--- config.mk ---
export PLATFORM = asap7
export DESIGN_NAME = tlp_tx_arb
export DESIGN_NICKNAME = d
export VERILOG_FILES = /design/src/rtl/tlp_tx_arb.sv
export SDC_FILE = /design/constraint.sdc
export NUM_CORES = 1
export LEC_CHECK = 0
export BUFFER_PORTS_ARGS = -buffer_cell BUFx3_ASAP7_75t_R
export CAP_MARGIN = 10
export CORE_MARGIN = 1.2
export CORE_UTILIZATION = 49
export CORNER = BC
export DETAILED_ROUTE_END_ITERATION = 8
export GPL_ROUTABILITY_DRIVEN = 1
export GPL_TIMING_DRIVEN = 0
export HOLD_SLACK_MARGIN = 10.0
export PLACE_DENSITY = 0.87
export SLEW_MARGIN = 20
export SYNTH_ARGS = -nofsm -noshare
export SYNTH_HDL_FRONTEND = slang
export SYNTH_SLANG_ARGS = --single-unit
--- constraint.sdc ---
# times in ps, capacitances in fF
create_clock -name user_clk -period 515 [get_ports user_clk]
set_clock_uncertainty 5 [all_clocks]
set_input_delay 103 -clock user_clk [delete_from_list [all_inputs] [get_ports user_clk]]
set_output_delay 103 -clock user_clk [all_outputs]
set_load 2 [all_outputs]
--- src/rtl/tlp_tx_arb.sv ---
// Packet-granular round-robin arbiter merging two TLP streams onto the PCIe core TX port,
// with stall-triggered discontinue and power-down (turn-off) handshake.
module tlp_tx_arb #(
  parameter int STALL_LIMIT = 32,
  parameter int DSC_CNT_W   = 16
) (
  input  logic                 user_clk,
  input  logic                 sys_rst_n,
  input  logic [63:0]          src0_tdata,
  input  logic [7:0]           src0_tkeep,
  input  logic                 src0_tlast,
  input  logic                 src0_tvalid,
  output logic                 src0_tready,
  input  logic [63:0]          src1_tdata,
  input  logic [7:0]           src1_tkeep,
  input  logic                 src1_tlast,
  input  logic                 src1_tvalid,
  output logic                 src1_tready,
  input  logic                 s_axis_tx_tready,
  output logic [63:0]          s_axis_tx_tdata,
  output logic [7:0]           s_axis_tx_tkeep,
  output logic                 s_axis_tx_tlast,
  output logic                 s_axis_tx_tvalid,
  output logic                 tx_src_dsc,
  input  logic                 cfg_to_turnoff,
  output logic                 cfg_turnoff_ok,
  output logic [1:0]           grant,
  output logic [DSC_CNT_W-1:0] dsc_count
);

  localparam int STALL_W = $clog2(STALL_LIMIT + 1);
  localparam logic [STALL_W-1:0] STALL_MAX = STALL_W'(STALL_LIMIT);

  typedef enum logic [2:0] {
    IDLE, GRANT0, GRANT1, DSC, DROP0, DROP1, TURNOFF
  } state_t;

  state_t               state, state_nxt;
  logic                 last_grant, last_grant_nxt;
  logic                 dsc_src, dsc_src_nxt;
  logic                 beat_seen, beat_seen_nxt;
  logic [STALL_W-1:0]   stall_cnt, stall_cnt_nxt;
  logic [DSC_CNT_W-1:0] dsc_cnt_nxt;

  // Source currently owning the TX port while in a GRANT state.
  logic        cur_src;
  logic [63:0] cur_tdata;
  logic [7:0]  cur_tkeep;
  logic        cur_tlast;
  logic        cur_tvalid;

  assign cur_src    = (state == GRANT1);
  assign cur_tdata  = cur_src ? src1_tdata  : src0_tdata;
  assign cur_tkeep  = cur_src ? src1_tkeep  : src0_tkeep;
  assign cur_tlast  = cur_src ? src1_tlast  : src0_tlast;
  assign cur_tvalid = cur_src ? src1_tvalid : src0_tvalid;

  always_ff @(posedge user_clk or negedge sys_rst_n) begin
    if (!sys_rst_n) begin
      state      <= IDLE;
      last_grant <= 1'b1;
      dsc_src    <= 1'b0;
      beat_seen  <= 1'b0;
      stall_cnt  <= '0;
      dsc_count  <= '0;
    end else begin
      state      <= state_nxt;
      last_grant <= last_grant_nxt;
      dsc_src    <= dsc_src_nxt;
      beat_seen  <= beat_seen_nxt;
      stall_cnt  <= stall_cnt_nxt;
      dsc_count  <= dsc_cnt_nxt;
    end
  end

  always_comb begin
    state_nxt        = state;
    last_grant_nxt   = last_grant;
    dsc_src_nxt      = dsc_src;
    beat_seen_nxt    = beat_seen;
    stall_cnt_nxt    = stall_cnt;
    dsc_cnt_nxt      = dsc_count;
    s_axis_tx_tdata  = '0;
    s_axis_tx_tkeep  = '0;
    s_axis_tx_tlast  = 1'b0;
    s_axis_tx_tvalid = 1'b0;
    tx_src_dsc       = 1'b0;
    src0_tready      = 1'b0;
    src1_tready      = 1'b0;
    cfg_turnoff_ok   = 1'b0;
    grant            = 2'b00;

    case (state)
      IDLE: begin
        stall_cnt_nxt = '0;
        beat_seen_nxt = 1'b0;
        if (cfg_to_turnoff) begin
          state_nxt = TURNOFF;
        end else if (src0_tvalid && (!src1_tvalid || last_grant)) begin
          state_nxt = GRANT0;
        end else if (src1_tvalid) begin
          state_nxt = GRANT1;
        end
      end

      GRANT0, GRANT1: begin
        s_axis_tx_tdata  = cur_tdata;
        s_axis_tx_tkeep  = cur_tkeep;
        s_axis_tx_tlast  = cur_tlast;
        s_axis_tx_tvalid = cur_tvalid;
        src0_tready      = !cur_src && s_axis_tx_tready;
        src1_tready      = cur_src && s_axis_tx_tready;
        grant            = cur_src ? 2'b10 : 2'b01;
        if (cur_tvalid) begin
          stall_cnt_nxt = '0;
          if (s_axis_tx_tready) begin
            beat_seen_nxt = 1'b1;
            if (cur_tlast) begin
              state_nxt      = IDLE;
              last_grant_nxt = cur_src;
            end
          end
        end else if (stall_cnt >= STALL_MAX - 1'b1) begin
          // A packet that never started is simply released; a started one must be terminated.
          stall_cnt_nxt  = STALL_MAX;
          last_grant_nxt = cur_src;
          dsc_src_nxt    = cur_src;
          state_nxt      = beat_seen ? DSC : IDLE;
        end else begin
          stall_cnt_nxt = stall_cnt + 1'b1;
        end
      end

      DSC: begin
        s_axis_tx_tvalid = 1'b1;
        s_axis_tx_tlast  = 1'b1;
        s_axis_tx_tkeep  = 8'hFF;
        tx_src_dsc       = 1'b1;
        if (s_axis_tx_tready) begin
          if (dsc_count != '1) dsc_cnt_nxt = dsc_count + 1'b1;
          state_nxt = dsc_src ? DROP1 : DROP0;
        end
      end

      DROP0: begin
        src0_tready = 1'b1;
        grant       = 2'b01;
        if (src0_tvalid && src0_tlast) state_nxt = IDLE;
      end

      DROP1: begin
        src1_tready = 1'b1;
        grant       = 2'b10;
        if (src1_tvalid && src1_tlast) state_nxt = IDLE;
      end

      TURNOFF: begin
        cfg_turnoff_ok = 1'b1;
        if (!cfg_to_turnoff) state_nxt = IDLE;
      end

      default: state_nxt = IDLE;
    endcase
  end

endmodule

--- asap7_excerpts/config.mk ---
# From asap7/config.mk (excerpt)
# The design's config.mk overrides what is set with ?=.
export DONT_USE_CELLS          = *x1p*_ASAP7* *xp*_ASAP7*
export DONT_USE_CELLS          += SDF* ICG*
export IO_PLACER_H             ?= M4
export IO_PLACER_V             ?= M5
export MIN_ROUTING_LAYER       ?= M2
export MIN_CLK_ROUTING_LAYER   ?= M4
export MAX_ROUTING_LAYER       ?= M7
--- asap7_excerpts/tech.lef ---
# From asap7/lef/asap7_tech_1x_201209.lef (excerpt)
LAYER M1
  TYPE ROUTING ;
  DIRECTION VERTICAL ;
  PITCH 0.036 ;
  WIDTH 0.018 ;
END M1
LAYER M2
  TYPE ROUTING ;
  DIRECTION HORIZONTAL ;
  WIDTH 0.018 ;
  PITCH 0.045 0.036 ;
END M2
LAYER M3
  TYPE ROUTING ;
  DIRECTION VERTICAL ;
  PITCH 0.036 ;
  WIDTH 0.018 ;
END M3
LAYER M4
  TYPE ROUTING ;
  DIRECTION HORIZONTAL ;
  PITCH 0.048 ;
  WIDTH 0.024 ;
END M4
LAYER M5
  TYPE ROUTING ;
  DIRECTION VERTICAL ;
  PITCH 0.048 ;
  WIDTH 0.024 ;
END M5
LAYER M6
  TYPE ROUTING ;
  DIRECTION HORIZONTAL ;
  PITCH 0.064 ;
  WIDTH 0.032 ;
END M6
LAYER M7
  TYPE ROUTING ;
  DIRECTION VERTICAL ;
  PITCH 0.064 ;
  WIDTH 0.032 ;
  TYPE ROUTING ;
  DIRECTION VERTICAL ;
END M7
# From asap7/lef/asap7sc7p5t_28_R_1x_220121a.lef (excerpt)
SITE asap7sc7p5t
  CLASS CORE ;
  SIZE 0.054 BY 0.270 ;
END asap7sc7p5t
--- asap7_excerpts/setRC.tcl ---
# From asap7/setRC.tcl (excerpt)
# kohm/um and fF/um, for estimates until the routed wires are extracted.
set_layer_rc -layer M2 -resistance 4.62311E-02 -capacitance 1.84542E-01
set_layer_rc -layer M3 -resistance 3.63251E-02 -capacitance 1.53955E-01
set_layer_rc -layer M4 -resistance 2.03083E-02 -capacitance 1.89434E-01
set_layer_rc -layer M5 -resistance 1.93005E-02 -capacitance 1.71593E-01
set_layer_rc -layer M6 -resistance 1.18619E-02 -capacitance 1.76146E-01
set_layer_rc -layer M7 -resistance 1.25311E-02 -capacitance 1.47030E-01
set_wire_rc -signal -resistance 3.23151E-02 -capacitance 1.73323E-01
set_wire_rc -clock -resistance 5.13971E-02 -capacitance 1.44549E-01
--- asap7_excerpts/cells.lib ---
/* An excerpt, not the whole library; the values are those that the flow read. It holds, for a
   selection of cell families, the type with the most total area after synthesis of run 1. Some
   cells of the worst setup path after synthesis of run 1 are included. Delay tables are given for
   some arcs of that path, cut to the rows and columns near its slews and loads. Further tables are
   examples, with their first few index points only. Units and nominal conditions, the same in each
   file, are given once. Everything else is left out. */
/* asap7/lib/NLDM/asap7sc7p5t_INVBUF_RVT_FF_nldm_220122.lib.gz */
library (asap7sc7p5t_INVBUF_RVT_FF_nldm_211120) {
  delay_model : table_lookup;
  capacitive_load_unit (1,ff);
  leakage_power_unit : "1pW";
  time_unit : "1ps";
  voltage_unit : "1V";
  nom_temperature : 0;
  nom_voltage : 0.77;
  operating_conditions (PVT_0P77V_0C) {
    process : 1;
    temperature : 0;
    voltage : 0.77;
  }
  lu_table_template (delay_template_7x7_x1) {
    variable_1 : input_net_transition;
    variable_2 : total_output_net_capacitance;
  }
  cell (BUFx2_ASAP7_75t_R) {
    area : 0.0729;
    pin (Y) {
      direction : output;
      function : "A";
      timing () {
        related_pin : "A";
        timing_sense : positive_unate;
        timing_type : combinational;
        cell_rise (delay_template_7x7_x1) {
          index_1 ("10, 20, 40");
          index_2 ("5.76, 11.52");
          values ( \
            "20.7855, 28.5441", \
            "23.4934, 31.2509", \
            "27.2907, 35.1222" \
          );
        }
        cell_fall (delay_template_7x7_x1) {
          index_1 ("5, 10, 20");
          index_2 ("5.76, 11.52, 23.04");
          values ( \
            "19.421, 26.363, 39.8217", \
            "21.0313, 27.9712, 41.4448", \
            "24.1683, 31.066, 44.5322" \
          );
        }
      }
    }
    pin (A) {
      direction : input;
      capacitance : 0.577042;
      rise_capacitance : 0.577042;
      fall_capacitance : 0.576706;
    }
  }
  cell (INVx1_ASAP7_75t_R) {
    area : 0.04374;
    pin (Y) {
      direction : output;
      function : "!A";
      timing () {
        related_pin : "A";
        timing_sense : negative_unate;
        timing_type : combinational;
        cell_fall (delay_template_7x7_x1) {
          index_1 ("20, 40, 80");
          index_2 ("0.72, 1.44");
          values ( \
            "7.4414, 10.1602", \
            "9.35102, 13.0167", \
            "11.6061, 16.525" \
          );
        }
      }
    }
    pin (A) {
      direction : input;
      capacitance : 0.683716;
      rise_capacitance : 0.683678;
      fall_capacitance : 0.683716;
    }
  }
}
/* asap7/lib/NLDM/asap7sc7p5t_OA_RVT_FF_nldm_211120.lib.gz */
library (asap7sc7p5t_OA_RVT_FF_nldm_211120) {
  lu_table_template (delay_template_7x7_x1) {
    variable_1 : input_net_transition;
    variable_2 : total_output_net_capacitance;
  }
  power_lut_template (power_template_7x7_x1) {
    variable_1 : input_transition_time;
    variable_2 : total_output_net_capacitance;
  }
  cell (OA21x2_ASAP7_75t_R) {
    area : 0.10206;
    leakage_power () {
      value : 118.393;
    }
    pin (Y) {
      direction : output;
      function : "(A1 * B) + (A2 * B)";
      timing () {
        related_pin : "A2";
        timing_sense : positive_unate;
        timing_type : combinational;
        cell_rise (delay_template_7x7_x1) {
          index_1 ("5, 10, 20");
          index_2 ("1.44, 2.88, 5.76");
          values ( \
            "15.2143, 17.7537, 22.1247", \
            "16.5926, 19.1316, 23.4977", \
            "19.3188, 21.8512, 26.2193" \
          );
        }
      }
      internal_power () {
        related_pin : "B";
        when : "(!A1 * A2)";
        rise_power (power_template_7x7_x1) {
          index_1 ("5, 10, 20");
          index_2 ("1.44, 2.88");
          values ( \
            "0.2211, 0.231332", \
            "0.215092, 0.224645", \
            "0.210249, 0.217085" \
          );
        }
      }
    }
    pin (A1) {
      direction : input;
      capacitance : 0.618357;
      rise_capacitance : 0.61012;
      fall_capacitance : 0.618357;
    }
    pin (A2) {
      direction : input;
      capacitance : 0.64849;
      rise_capacitance : 0.64849;
      fall_capacitance : 0.648421;
    }
    pin (B) {
      direction : input;
      capacitance : 0.636321;
      rise_capacitance : 0.636321;
      fall_capacitance : 0.629252;
    }
  }
}
/* asap7/lib/NLDM/asap7sc7p5t_SIMPLE_RVT_FF_nldm_211120.lib.gz */
library (asap7sc7p5t_SIMPLE_RVT_FF_nldm_250407) {
  lu_table_template (delay_template_7x7) {
    variable_1 : input_net_transition;
    variable_2 : total_output_net_capacitance;
  }
  cell (AND2x2_ASAP7_75t_R) {
    area : 0.08748;
    cell_leakage_power : 91.3895;
    leakage_power () {
      value : 91.3895;
    }
    pin (Y) {
      direction : output;
      function : "(A * B)";
      timing () {
        related_pin : "B";
        timing_sense : positive_unate;
        timing_type : combinational;
        cell_rise (delay_template_7x7) {
          index_1 ("20, 40, 80");
          index_2 ("1.44, 2.88, 5.76");
          values ( \
            "18.674, 21.1732, 25.5252", \
            "22.2, 24.7497, 29.1523", \
            "26.787, 29.3834, 33.8191" \
          );
        }
      }
    }
    pin (A) {
      direction : input;
      capacitance : 0.565527;
      rise_capacitance : 0.565527;
      fall_capacitance : 0.554236;
    }
    pin (B) {
      direction : input;
      capacitance : 0.577011;
      rise_capacitance : 0.576139;
      fall_capacitance : 0.577011;
    }
  }
  cell (NAND2x1_ASAP7_75t_R) {
    area : 0.08748;
    pin (Y) {
      direction : output;
      function : "(!A) + (!B)";
      timing () {
        related_pin : "A";
        timing_sense : negative_unate;
        timing_type : combinational;
        cell_rise (delay_template_7x7) {
          index_1 ("10, 20, 40");
          index_2 ("0.72, 1.44");
          values ( \
            "9.39398, 11.4082", \
            "12.2943, 14.6909", \
            "16.4925, 19.5726" \
          );
        }
      }
    }
    pin (A) {
      direction : input;
      capacitance : 1.07898;
      rise_capacitance : 1.07898;
      fall_capacitance : 1.04531;
    }
    pin (B) {
      direction : input;
      capacitance : 1.08055;
      rise_capacitance : 1.07894;
      fall_capacitance : 1.08055;
    }
  }
}
/* asap7/lib/NLDM/asap7sc7p5t_SEQ_RVT_FF_nldm_220123.lib */
library (asap7sc7p5t_SEQ_RVT_FF_nldm_220123) {
  lu_table_template (delay_template_7x7) {
    variable_1 : input_net_transition;
    variable_2 : total_output_net_capacitance;
  }
  power_lut_template (passive_power_template_7x1) {
    variable_1 : input_transition_time;
  }
  cell (DFFASRHQNx1_ASAP7_75t_R) {
    area : 0.37908;
    leakage_power () {
      value : 190.671;
    }
    pin (QN) {
      direction : output;
      function : "IQN";
      timing () {
        related_pin : "CLK";
        timing_sense : non_unate;
        timing_type : rising_edge;
        cell_rise (delay_template_7x7) {
          index_1 ("5, 10");
          index_2 ("2.88, 5.76, 11.52");
          values ( \
            "46.3054, 55.9834, 72.4464", \
            "47.8334, 57.5094, 74.0094" \
          );
        }
      }
    }
    pin (CLK) {
      direction : input;
      capacitance : 0.503152;
      rise_capacitance : 0.503152;
      fall_capacitance : 0.502958;
      internal_power () {
        when : "(!D * !RESETN * !SETN * !QN)";
        rise_power (passive_power_template_7x1) {
          index_1 ("5, 10");
          values ( \
            "0.3345, 0.32966" \
          );
        }
      }
    }
    pin (D) {
      direction : input;
      capacitance : 0.623429;
      rise_capacitance : 0.623429;
      fall_capacitance : 0.620511;
    }
    pin (RESETN) {
      direction : input;
      capacitance : 0.802909;
      rise_capacitance : 0.802909;
      fall_capacitance : 0.800303;
    }
    pin (SETN) {
      direction : input;
      capacitance : 1.16446;
      rise_capacitance : 1.16211;
      fall_capacitance : 1.16446;
    }
    ff (IQN,IQNN) {
      clear : "!SETN";
      clocked_on : "CLK";
      next_state : "!D";
      preset : "!RESETN";
    }
  }
}
---- Use of the excerpt's cells after synthesis of run 1 ----
instances and area
  library cell                   number  area (um^2)
  DFFASRHQNx1                    28      10.614
  OA21x2                         89      9.083
  AND2x2                         84      7.348
  BUFx2                          38      2.770
  INVx1                          31      1.356
  NAND2x1                        8       0.700
  types not in the excerpt (21)  160     15.994
  total                          438     47.866

---- Slew, load and delay along the worst setup path after synthesis of run 1 ----
Ideal clock, no wire load.
launch
  kind .................................... flip-flop to output port
  launch clock arrival .................... 0.0 ps
arcs
  library cell  arc        edge in and out  slew at the input (ps)  load capacitance (fF)  cell delay (ps)  arrival at the output (ps)
  DFFASRHQNx1   CLK -> QN  rise -> rise     0.0                     4.64                   50.7             50.7
  INVx1         A -> Y     rise -> fall     37.4                    1.19                   11.4             62.1
  BUFx2         A -> Y     fall -> fall     14.1                    6.72                   23.5             85.6
  NAND2x1       A -> Y     fall -> rise     19.7                    1.15                   13.6             99.2
  BUFx2         A -> Y     rise -> rise     14.9                    5.84                   22.2             121.4
  BUFx2         A -> Y     rise -> rise     20.3                    5.76                   23.6             145.0
  AND2x2        B -> Y     rise -> rise     20.2                    0.65                   17.3             162.3
  OA21x2        A2 -> Y    rise -> rise     6.4                     2.00                   16.6             178.9
end of the path
  data arrival time ....................... 178.9 ps
  required time ........................... 407.0 ps
  path slack .............................. 228.1 ps

==> flow_summary.ini, run 1 <==
[synthesis]
synth_top_area_share_pct = 22.2
yosys_warnings = 1
ys_seq_area_share_pct = 22.2
ys_ff_latch = 28
syn-cell-area_um2 = 47.9
synthTopCellsByArea = DFFASRHQNx1 22%, OA21x2 19%, AND2x2 15%
yosys.area.top_type = DFFASRHQNx1
synth_cell_types = 27
syn_inst = 438
avgSynthCellArea_um2 = 0.109

[setup_path]
cp_max_fo = 10
end_kind = output pin
crit_arrival_ps = 254
critPathLaunchType = register
crit_type = register to output pin
required_ps = 407

[timing]
drv_slew = 0
finalSetupViolCount = 0
setup_tns_ps = 0
worst_pin_slew_ps = 65.6
rsz0062_at_grt = false
hold_viol = 0
slew_headroom_pct = 79.5
worst_slack_ps = 153
layout_min_cycle_time_ps = 362
max_freq_mhz = 2760
post-route-period-util_pct = 70.3

[pwr]
p_seq_share_pct = 9.6
power_frac_clock_pct = 2.8
peakVddDrop_uv = 5240
comb_power_share_pct = 87.7
p_sw_share_pct = 44.7
p_int_mw = 0.603
p_sw_mw = 0.488
powerDensity_nw_per_um2 = 15000
leakage_nw = 52.0

[routing]
ant_nets = 0
viasPerCell = 6.62
routed_wl_um = 1710
first_pass_iters = 4
wire_per_inst_um = 2.17
drt_iter0_drc = 77
vias = 5208
remaining_drc_errors = 0

[run_status]
status = completed

[placed_design]
pre_cts_ws_ps = 199
dp_hpwl_um = 1490
portBuffers = 247
gp_congestion = 0.602
dpl_cell_area_um2 = 72.8

[floorplan]
core_um2 = 95.5
ios = 248
fp.dieArea_um2 = 151
rows = 36
initial_core_util_pct = 50.1
dieHeight_um = 12.3
die_w_um = 12.3

[layout]
fin_nets = 869
fillers = 554
drive_above_1_share_pct = 67.8
fin_util_pct = 76.4
final_cell_mix = 247 x BUFx3, 89 x OA21x2, 84 x AND2x2
antenna-diode-count = 0
area.growth.synth_to_final_pct = 52.5
mostFrequentLayoutCell = BUFx3
stdcell_area_um2 = 73.0

[clock_tree]
clock_latency_ps = 37
hold_buffers = 0
cts_setup_buffers = 0
cts_root_buffer = BUFx2
clk_pin_slew_ps = 31
cts_inserted_buffers = 3
cts_resized = 0
clk_path_buf_depth = 2
htree_levels = 1
cts_num_sinks = 28
cts_tree = built

[global_routing]
grt_pass1_wl_um = 2570
first_global_vias = 4758
grt-ovfl-total = 0
track_usage_pct = 13.1
grt_max_degree = 29

[run]
maxCapViolCount = 0

[worst_hold_path]
hold_class = register to register
-- final timing paths --
check / startpoint / end / slack [ps] / cells past startpoint
setup / recovery: state[1] / s_axis_tx_tdata[61] / 153 / 8
hold reg to reg: dsc_count[15] / dsc_count[15] / 35 / 1
setup reg to reg: dsc_count[2] / dsc_count[14] / 270 / 6
hold / removal: dsc_count[15] / dsc_count[15] / 35 / 1
max in group asynchronous: sys_rst_n / last_grant / 405 / 1
min in group asynchronous: sys_rst_n / dsc_count[3] / 62 / 1
-- registers in the layout (all words and copies together), names as in the netlist --
name,count
dsc_count,16
stall_cnt,6
state,3
beat_seen,1
dsc_src,1
last_grant,1
-- cells in the mapped netlist --
master and number:
OA21x2 89, AND2x2 84, AND3x1 74, BUFx2 38, INVx1 31, DFFASRHQNx1 28
OR3x1 14, AO21x1 10, OAI21x1 10, XNOR2x2 10, NAND2x1 8, OR4x1 8
NOR2x1 7, AND4x1 4, AOI21x1 4, OA211x2 4, OR2x2 3, XOR2x2 3
AND2x4 1, AO22x1 1, AO32x1 1, AOI211x1 1, OA22x2 1, OA33x2 1
OR4x2 1, OR5x1 1, TIEHIx1 1
-- critical path, cell delays in order, from the launching register on --
cell	delay (ps)
DFFASRHQNx1	60
INVx1	13
BUFx2	26
NAND2x1	15
BUFx2	25
BUFx2	27
AND2x2	19
OA21x2	15
BUFx3	13
-- metrics by stage --
step	hold slack (ps)	std cells	total power, mW
finish	35.3	787	1.09
global route	36.2	787	1.13
CTS	34.9	787	1.09
detailed placement	35.1	784	1.06
global placement	34.8	784	1.06
floorplan	33.0	465	0.765
-- kinds of logic (layout without fill, tap and decap cells) --
family / after synthesis / count (layout) / share of synthesized area, %
AND/OR/NAND/NOR: 205 / 205 / 38.1
AO/OA/AOI/OAI: 122 / 122 / 26.7
buffers and inverters: 69 / 319 / 8.62
flip-flops: 28 / 28 / 22.2
XOR/XNOR: 13 / 13 / 4.36
other: 1 / 28 / 0.0914
-- power groups by stage --
stage	registers, mW	clock network (mW)	logic (mW)
CTS	0.104	0.0306	0.959
finish	0.104	0.0305	0.957
floorplan	0.104	0	0.661
global placement	0.106	0	0.949
detailed placement	0.106	0	0.958
global route	0.105	0.0325	0.993
-- routing by layer --
metal	track usage, %	up-vias	wire length [µm]
M7	0	-	0
M4	6.49	135	303
M6	0	2	0
M5	4.37	2	112
M2	27.6	2569	527
M1	-	2021	-
M3	25.9	479	765
-- final cells by class --
class / instances / area (µm²) / share of cell area (%)
Tap cell: 72 / 2.10 / 2.88
Buffer: 38 / 2.77 / 3.80
Multi-Input combinational cell: 340 / 33.1 / 45.3
Timing Repair Buffer: 247 / 21.6 / 29.6
Clock buffer: 3 / 0.219 / 0.300
Inverter: 31 / 1.36 / 1.86
Sequential cell: 28 / 10.6 / 14.5
Tie cell: 28 / 1.22 / 1.68
(Power assumes the default switching activity.)
==> inputs of run 2 (changes only) <==
Settings changed: CORE_UTILIZATION 49 to 41, PLACE_DENSITY 0.87 to 0.77.
Clock period 515 ps to 310 ps, I/O delays scaled along.
==> run 2 against run 1 <==
Against the previous run:
- utilization down 11 points
- critical path type unchanged
- die area up 16%
- register-to-register slack worse by 220 ps
- routed wire length is 0.18% lower
- sequential share of layout area decreased by 0.12 points
- final cell count grew 1.1%
==> flow_summary.ini, run 2 (synthesis results as in run 1) <==
[pwr]
powerDensity_nw_per_um2 = 25100
peakVddDrop_uv = 12000
leakage_nw = 52.5

[setup_path]
r2r-end = dsc_count[5]
startpoint = state[1]
critPathCapture = s_axis_tx_tdata[59]
crit_type = register to output pin
crit_arrival_ps = 235
critPathLaunchType = register
ff2ff_path_depth = 9
required_ps = 243
end_kind = output pin
cp_max_fo = 10
rrSetupSlack_ps = 52
r2r-start = state[1]

[clock_tree]
htree_levels = 1
clk_pin_slew_ps = 21
cts_root_buffer = BUFx4
clk_path_buf_depth = 2
cts_tree = built
clock_latency_ps = 41
cts_num_sinks = 28
cts_inserted_buffers = 3

[global_routing]
grtUsagem2_pct = 24.3
first_global_vias = 4875
use_m4_pct = 5.15
grt_pass1_wl_um = 2630
grt-busiest-layer = M2
grt_max_degree = 29
gr-usage-m3_pct = 22.1
grt-ovfl-total = 0
track_usage_pct = 11.4

[routing]
wire_per_inst_um = 2.14
vias = 5256
drt_iter0_drc = 57
routed_wl_um = 1710
remaining_drc_errors = 0
viasPerCell = 6.60
dr_wl_m3_um = 756
wl_m2_um = 574
ant_nets = 0
wl_m4_um = 251
first_pass_iters = 2

[worst_hold_path]
hold_class = input pin to asynchronous set/reset pin

[layout]
top_register = dsc_count
largest_reg_flops = 16
final_cell_mix = 257 x BUFx3, 89 x OA21x2, 84 x AND2x2
antenna-diode-count = 0
stdcell_area_um2 = 73.6
mostFrequentLayoutCell = BUFx3
top_regs = dsc_count: 16 flops, stall_cnt: 6 flops, state: 3 flops
area.growth.synth_to_final_pct = 53.8
fin_nets = 871
drive_above_1_share_pct = 68.0

[timing]
rsz0062_at_grt = false
finalSetupViolCount = 0
setup_tns_ps = 0
post-route-period-util_pct = 97.3
max_freq_mhz = 3320
slew_headroom_pct = 78.5
hold_viol = 0
layout_min_cycle_time_ps = 302
drv_slew = 0
worst_pin_slew_ps = 68.9

[placed_design]
dpl_cell_area_um2 = 72.9
dp_hpwl_um = 1440
portBuffers = 247
gp_congestion = 0.566

[floorplan]
dieHeight_um = 13.2
fp.dieArea_um2 = 174
rows = 39
core_um2 = 113
initial_core_util_pct = 42.3
die_w_um = 13.2
ios = 248

[run_status]
status = completed

[run]
maxCapViolCount = 0
run 2: cell types whose count changed in the layout (fill, tap and decap cells not counted):
cell | before | now
BUFx3 | 247 | 257
BUFx2 | 41 | 30
BUFx4 | 0 | 3
INVx3 | 0 | 1
run 2: through the flow:
| stage | total power [mW] | hold slack (ps) | instances | worst slack [ps] | utilization [%] |
|---|---|---|---|---|---|
| 2_1_floorplan | 1.27 | 31.2 | 465 | 64.1 | - |
| 3_3_place_gp | 1.76 | 34.3 | 790 | 36.4 | 64.5 |
| 3_5_place_dp | 1.77 | 34.6 | 790 | 33.8 | 64.5 |
| 4_1_cts | 1.85 | 19.9 | 797 | 2.12 | 65.0 |
| 5_1_grt | 1.92 | 17.4 | 796 | 0.782 | 65.0 |
| 6_report | 1.85 | 18.2 | 796 | 8.42 | 65.0 |
run 2: worst min path at each step:
| stage | cells after the start | to |
|---|---|---|
| 2_1_floorplan | 0 | last_grant |
| 3_3_place_gp | 1 | dsc_count[15] |
| 3_5_place_dp | 1 | dsc_count[15] |
| 4_1_cts | 1 | stall_cnt[2] |
| 5_1_grt | 1 | stall_cnt[1] |
| 6_report | 1 | stall_cnt[1] |
run 2: layout make-up:
type / count / area, µm²
clock buffer: 3 / 0.306
timing repair buffer: 250 / 21.9
clock inverter: 1 / 0.0729
buffer: 37 / 2.80
tie: 28 / 1.22
tap: 78 / 2.27
sequential: 28 / 10.6
inverter: 31 / 1.36
fill: 668 / 39.6
multi-input combinational: 340 / 33.1
run 2: routing by layer:
layer  vias up  part of all wire, %
M1        2026                    -
M2        2664                   34
M3         421                   44
M4         143                   15
M5           2                  7.3
M6           0                    0
M7           -                    0
run 2: where the power goes:
part,total [mW],leakage (nW),switching (mW),internal [mW]
Sequential,0.170,3.14,0.0263,0.143
Clock,0.0654,0.277,0.0401,0.0252
Combinational,1.61,49.1,0.751,0.859
run 2: critical path, stage by stage (launching register included):
cell and delay (ps):
DFFASRHQNx1 47, INVx1 12, BUFx2 25, BUFx2 28, BUFx2 27, AND3x1 22, OA21x2 16, BUFx3 14
run 2: what timing repair did:
item,CTS,global route
resized for setup,0,7
endpoints found under the hold margin,0,0
pin swaps,0,0
setup buffers,3,0
hold buffers,0,0
setup endpoints to repair,67,59
cloned,0,0
==> inputs of run 3 (changes only) <==
Settings changed: RECOVER_POWER set to 50.
==> run 3 against run 2 <==
Against the previous run:
- via count shrank 0.59%
- cell area shrank 0.26%
- global-route usage is the same
- largest cell class unchanged
- critical path type unchanged
- flip-flop and latch count is the same
==> flow_summary.ini, run 3 (synthesis results as in run 1) <==
[layout]
area.growth.synth_to_final_pct = 53.4
drive_above_1_share_pct = 68.0
antenna-diode-count = 0
fin_util_pct = 64.9
fillers = 673
final_cell_mix = 244 x BUFx3, 89 x OA21x2, 84 x AND2x2
mostFrequentLayoutCell = BUFx3
largest_reg_flops = 16
top_register = dsc_count
top_regs = dsc_count: 16 flops, stall_cnt: 6 flops, state: 3 flops
fin_nets = 871

[timing]
max_freq_mhz = 3320
setup_tns_ps = 0
finalSetupViolCount = 0
drv_slew = 0
slew_headroom_pct = 69.7
layout_min_cycle_time_ps = 301
hold_viol = 0
post-route-period-util_pct = 97.2
worst_pin_slew_ps = 96.9
rsz0062_at_grt = false

[routing]
first_pass_iters = 2
routed_wl_um = 1710
viasPerCell = 6.56
remaining_drc_errors = 0
wl_m4_um = 254
dr_wl_m3_um = 755
wl_m2_um = 576
vias = 5225
wire_per_inst_um = 2.15
drt_iter0_drc = 53
ant_nets = 0

[global_routing]
track_usage_pct = 11.4
grt_pass1_wl_um = 2630
grt_max_degree = 29
grt-ovfl-total = 0
first_global_vias = 4875

[clock_tree]
clk_pin_slew_ps = 21
clk_path_buf_depth = 2
clock_latency_ps = 41
cts_root_buffer = BUFx4
cts_num_sinks = 28
cts_tree = built
cts_inserted_buffers = 3
hold_buffers = 0
htree_levels = 1

[setup_path]
worstPathCellList = INVx1, BUFx2, BUFx2, BUFx2, AND3x1, OA21x2, BUFx3
crit_arrival_ps = 234
crit_type = register to output pin
required_ps = 243
r2r-end = dsc_count[5]
critPathLaunchType = register
ff2ff_path_depth = 9
rrSetupSlack_ps = 51
cp_max_fo = 10
end_kind = output pin
slowest_stage = DFFASRHQNx1
r2r-start = state[1]
cpMostUsedCell = BUFx2
slowest_delay_ps = 47

[floorplan]
rows = 39
fp.dieArea_um2 = 174
dieHeight_um = 13.2
core_um2 = 113
initial_core_util_pct = 42.3
die_w_um = 13.2
ios = 248

[pwr]
leakage_nw = 52.0
peakVddDrop_uv = 12000
powerDensity_nw_per_um2 = 25100

[placed_design]
gp_congestion = 0.566
dp_hpwl_um = 1440
portBuffers = 247

[run]
maxCapViolCount = 0

[run_status]
status = completed

[worst_hold_path]
hold_class = input pin to asynchronous set/reset pin
==> run 3: area by class of cell <==
| class | instances | area [µm²] | area share, % |
|---|---|---|---|
| multi-input cells | 340 | 33.1 | 45.1 |
| repair buffers | 250 | 21.7 | 29.5 |
| flip-flops and latches | 28 | 10.6 | 14.5 |
| plain buffers | 37 | 2.80 | 3.81 |
| well taps | 78 | 2.27 | 3.10 |
| inverters | 31 | 1.36 | 1.85 |
| tie cells | 28 | 1.22 | 1.67 |
| clock buffers | 3 | 0.306 | 0.417 |
| clock inverters | 1 | 0.0729 | 0.0993 |
==> run 3: worst max-delay path, delay by kind of cell, from the launching register on <==
kind	cells	cell delay [ps]
buffers and inverters	5	105
AO/OA/AOI/OAI	1	16
AND/OR/NAND/NOR	1	22
flip-flops	1	47
==> run 3: worst max-delay path by stage <==
| stage | slack, ps | start | cells past startpoint | endpoint |
|---|---|---|---|---|
| after detailed placement | 34 | state[1] | 8 | s_axis_tx_tdata[2] |
| after global routing | 1 | state[1] | 7 | s_axis_tx_tdata[59] |
| after CTS | 2 | state[1] | 7 | s_axis_tx_tdata[21] |
| after floorplan | 64 | state[1] | 7 | s_axis_tx_tdata[0] |
| final | 9 | state[1] | 7 | s_axis_tx_tdata[59] |
| after global placement | 36 | state[1] | 8 | s_axis_tx_tdata[53] |
==> run 3: per-layer routing <==
metal  up-vias  GRT usage, %  part of all wire, %
M7           -             0                    0
M6           0             0                    0
M5           0          4.52                  7.3
M4         137          5.15                   15
M3         413          22.1                   44
M2        2649          24.3                   34
M1        2026             -                    -
==> run 3: what timing repair did <==
| item | 4_1_cts | 5_1_grt |
|---|---|---|
| gates resized for setup | 0 | 7 |
| setup buffers | 3 | 0 |
| endpoints found under the setup margin | 67 | 59 |
==> run 3: through the flow <==
step | instances | setup slack, ps | area, µm² | power, mW | hold WS, ps
2_1_floorplan | 465 | 64.1 | 49.0 | 1.27 | 31.2
3_3_place_gp | 790 | 36.4 | 72.9 | 1.76 | 34.3
3_5_place_dp | 790 | 33.8 | 72.9 | 1.77 | 34.6
4_1_cts | 797 | 2.12 | 73.6 | 1.85 | 19.9
5_1_grt | 796 | 1.47 | 73.4 | 1.92 | 25.9
6_report | 796 | 8.79 | 73.4 | 1.84 | 25.3
==> run 3: power breakdown <==
part,internal (mW),leakage (nW),switching [mW]
combinational,0.856,48.6,0.752
clock,0.0252,0.277,0.0402
sequential,0.143,3.14,0.0263
total,1.02,52.0,0.819
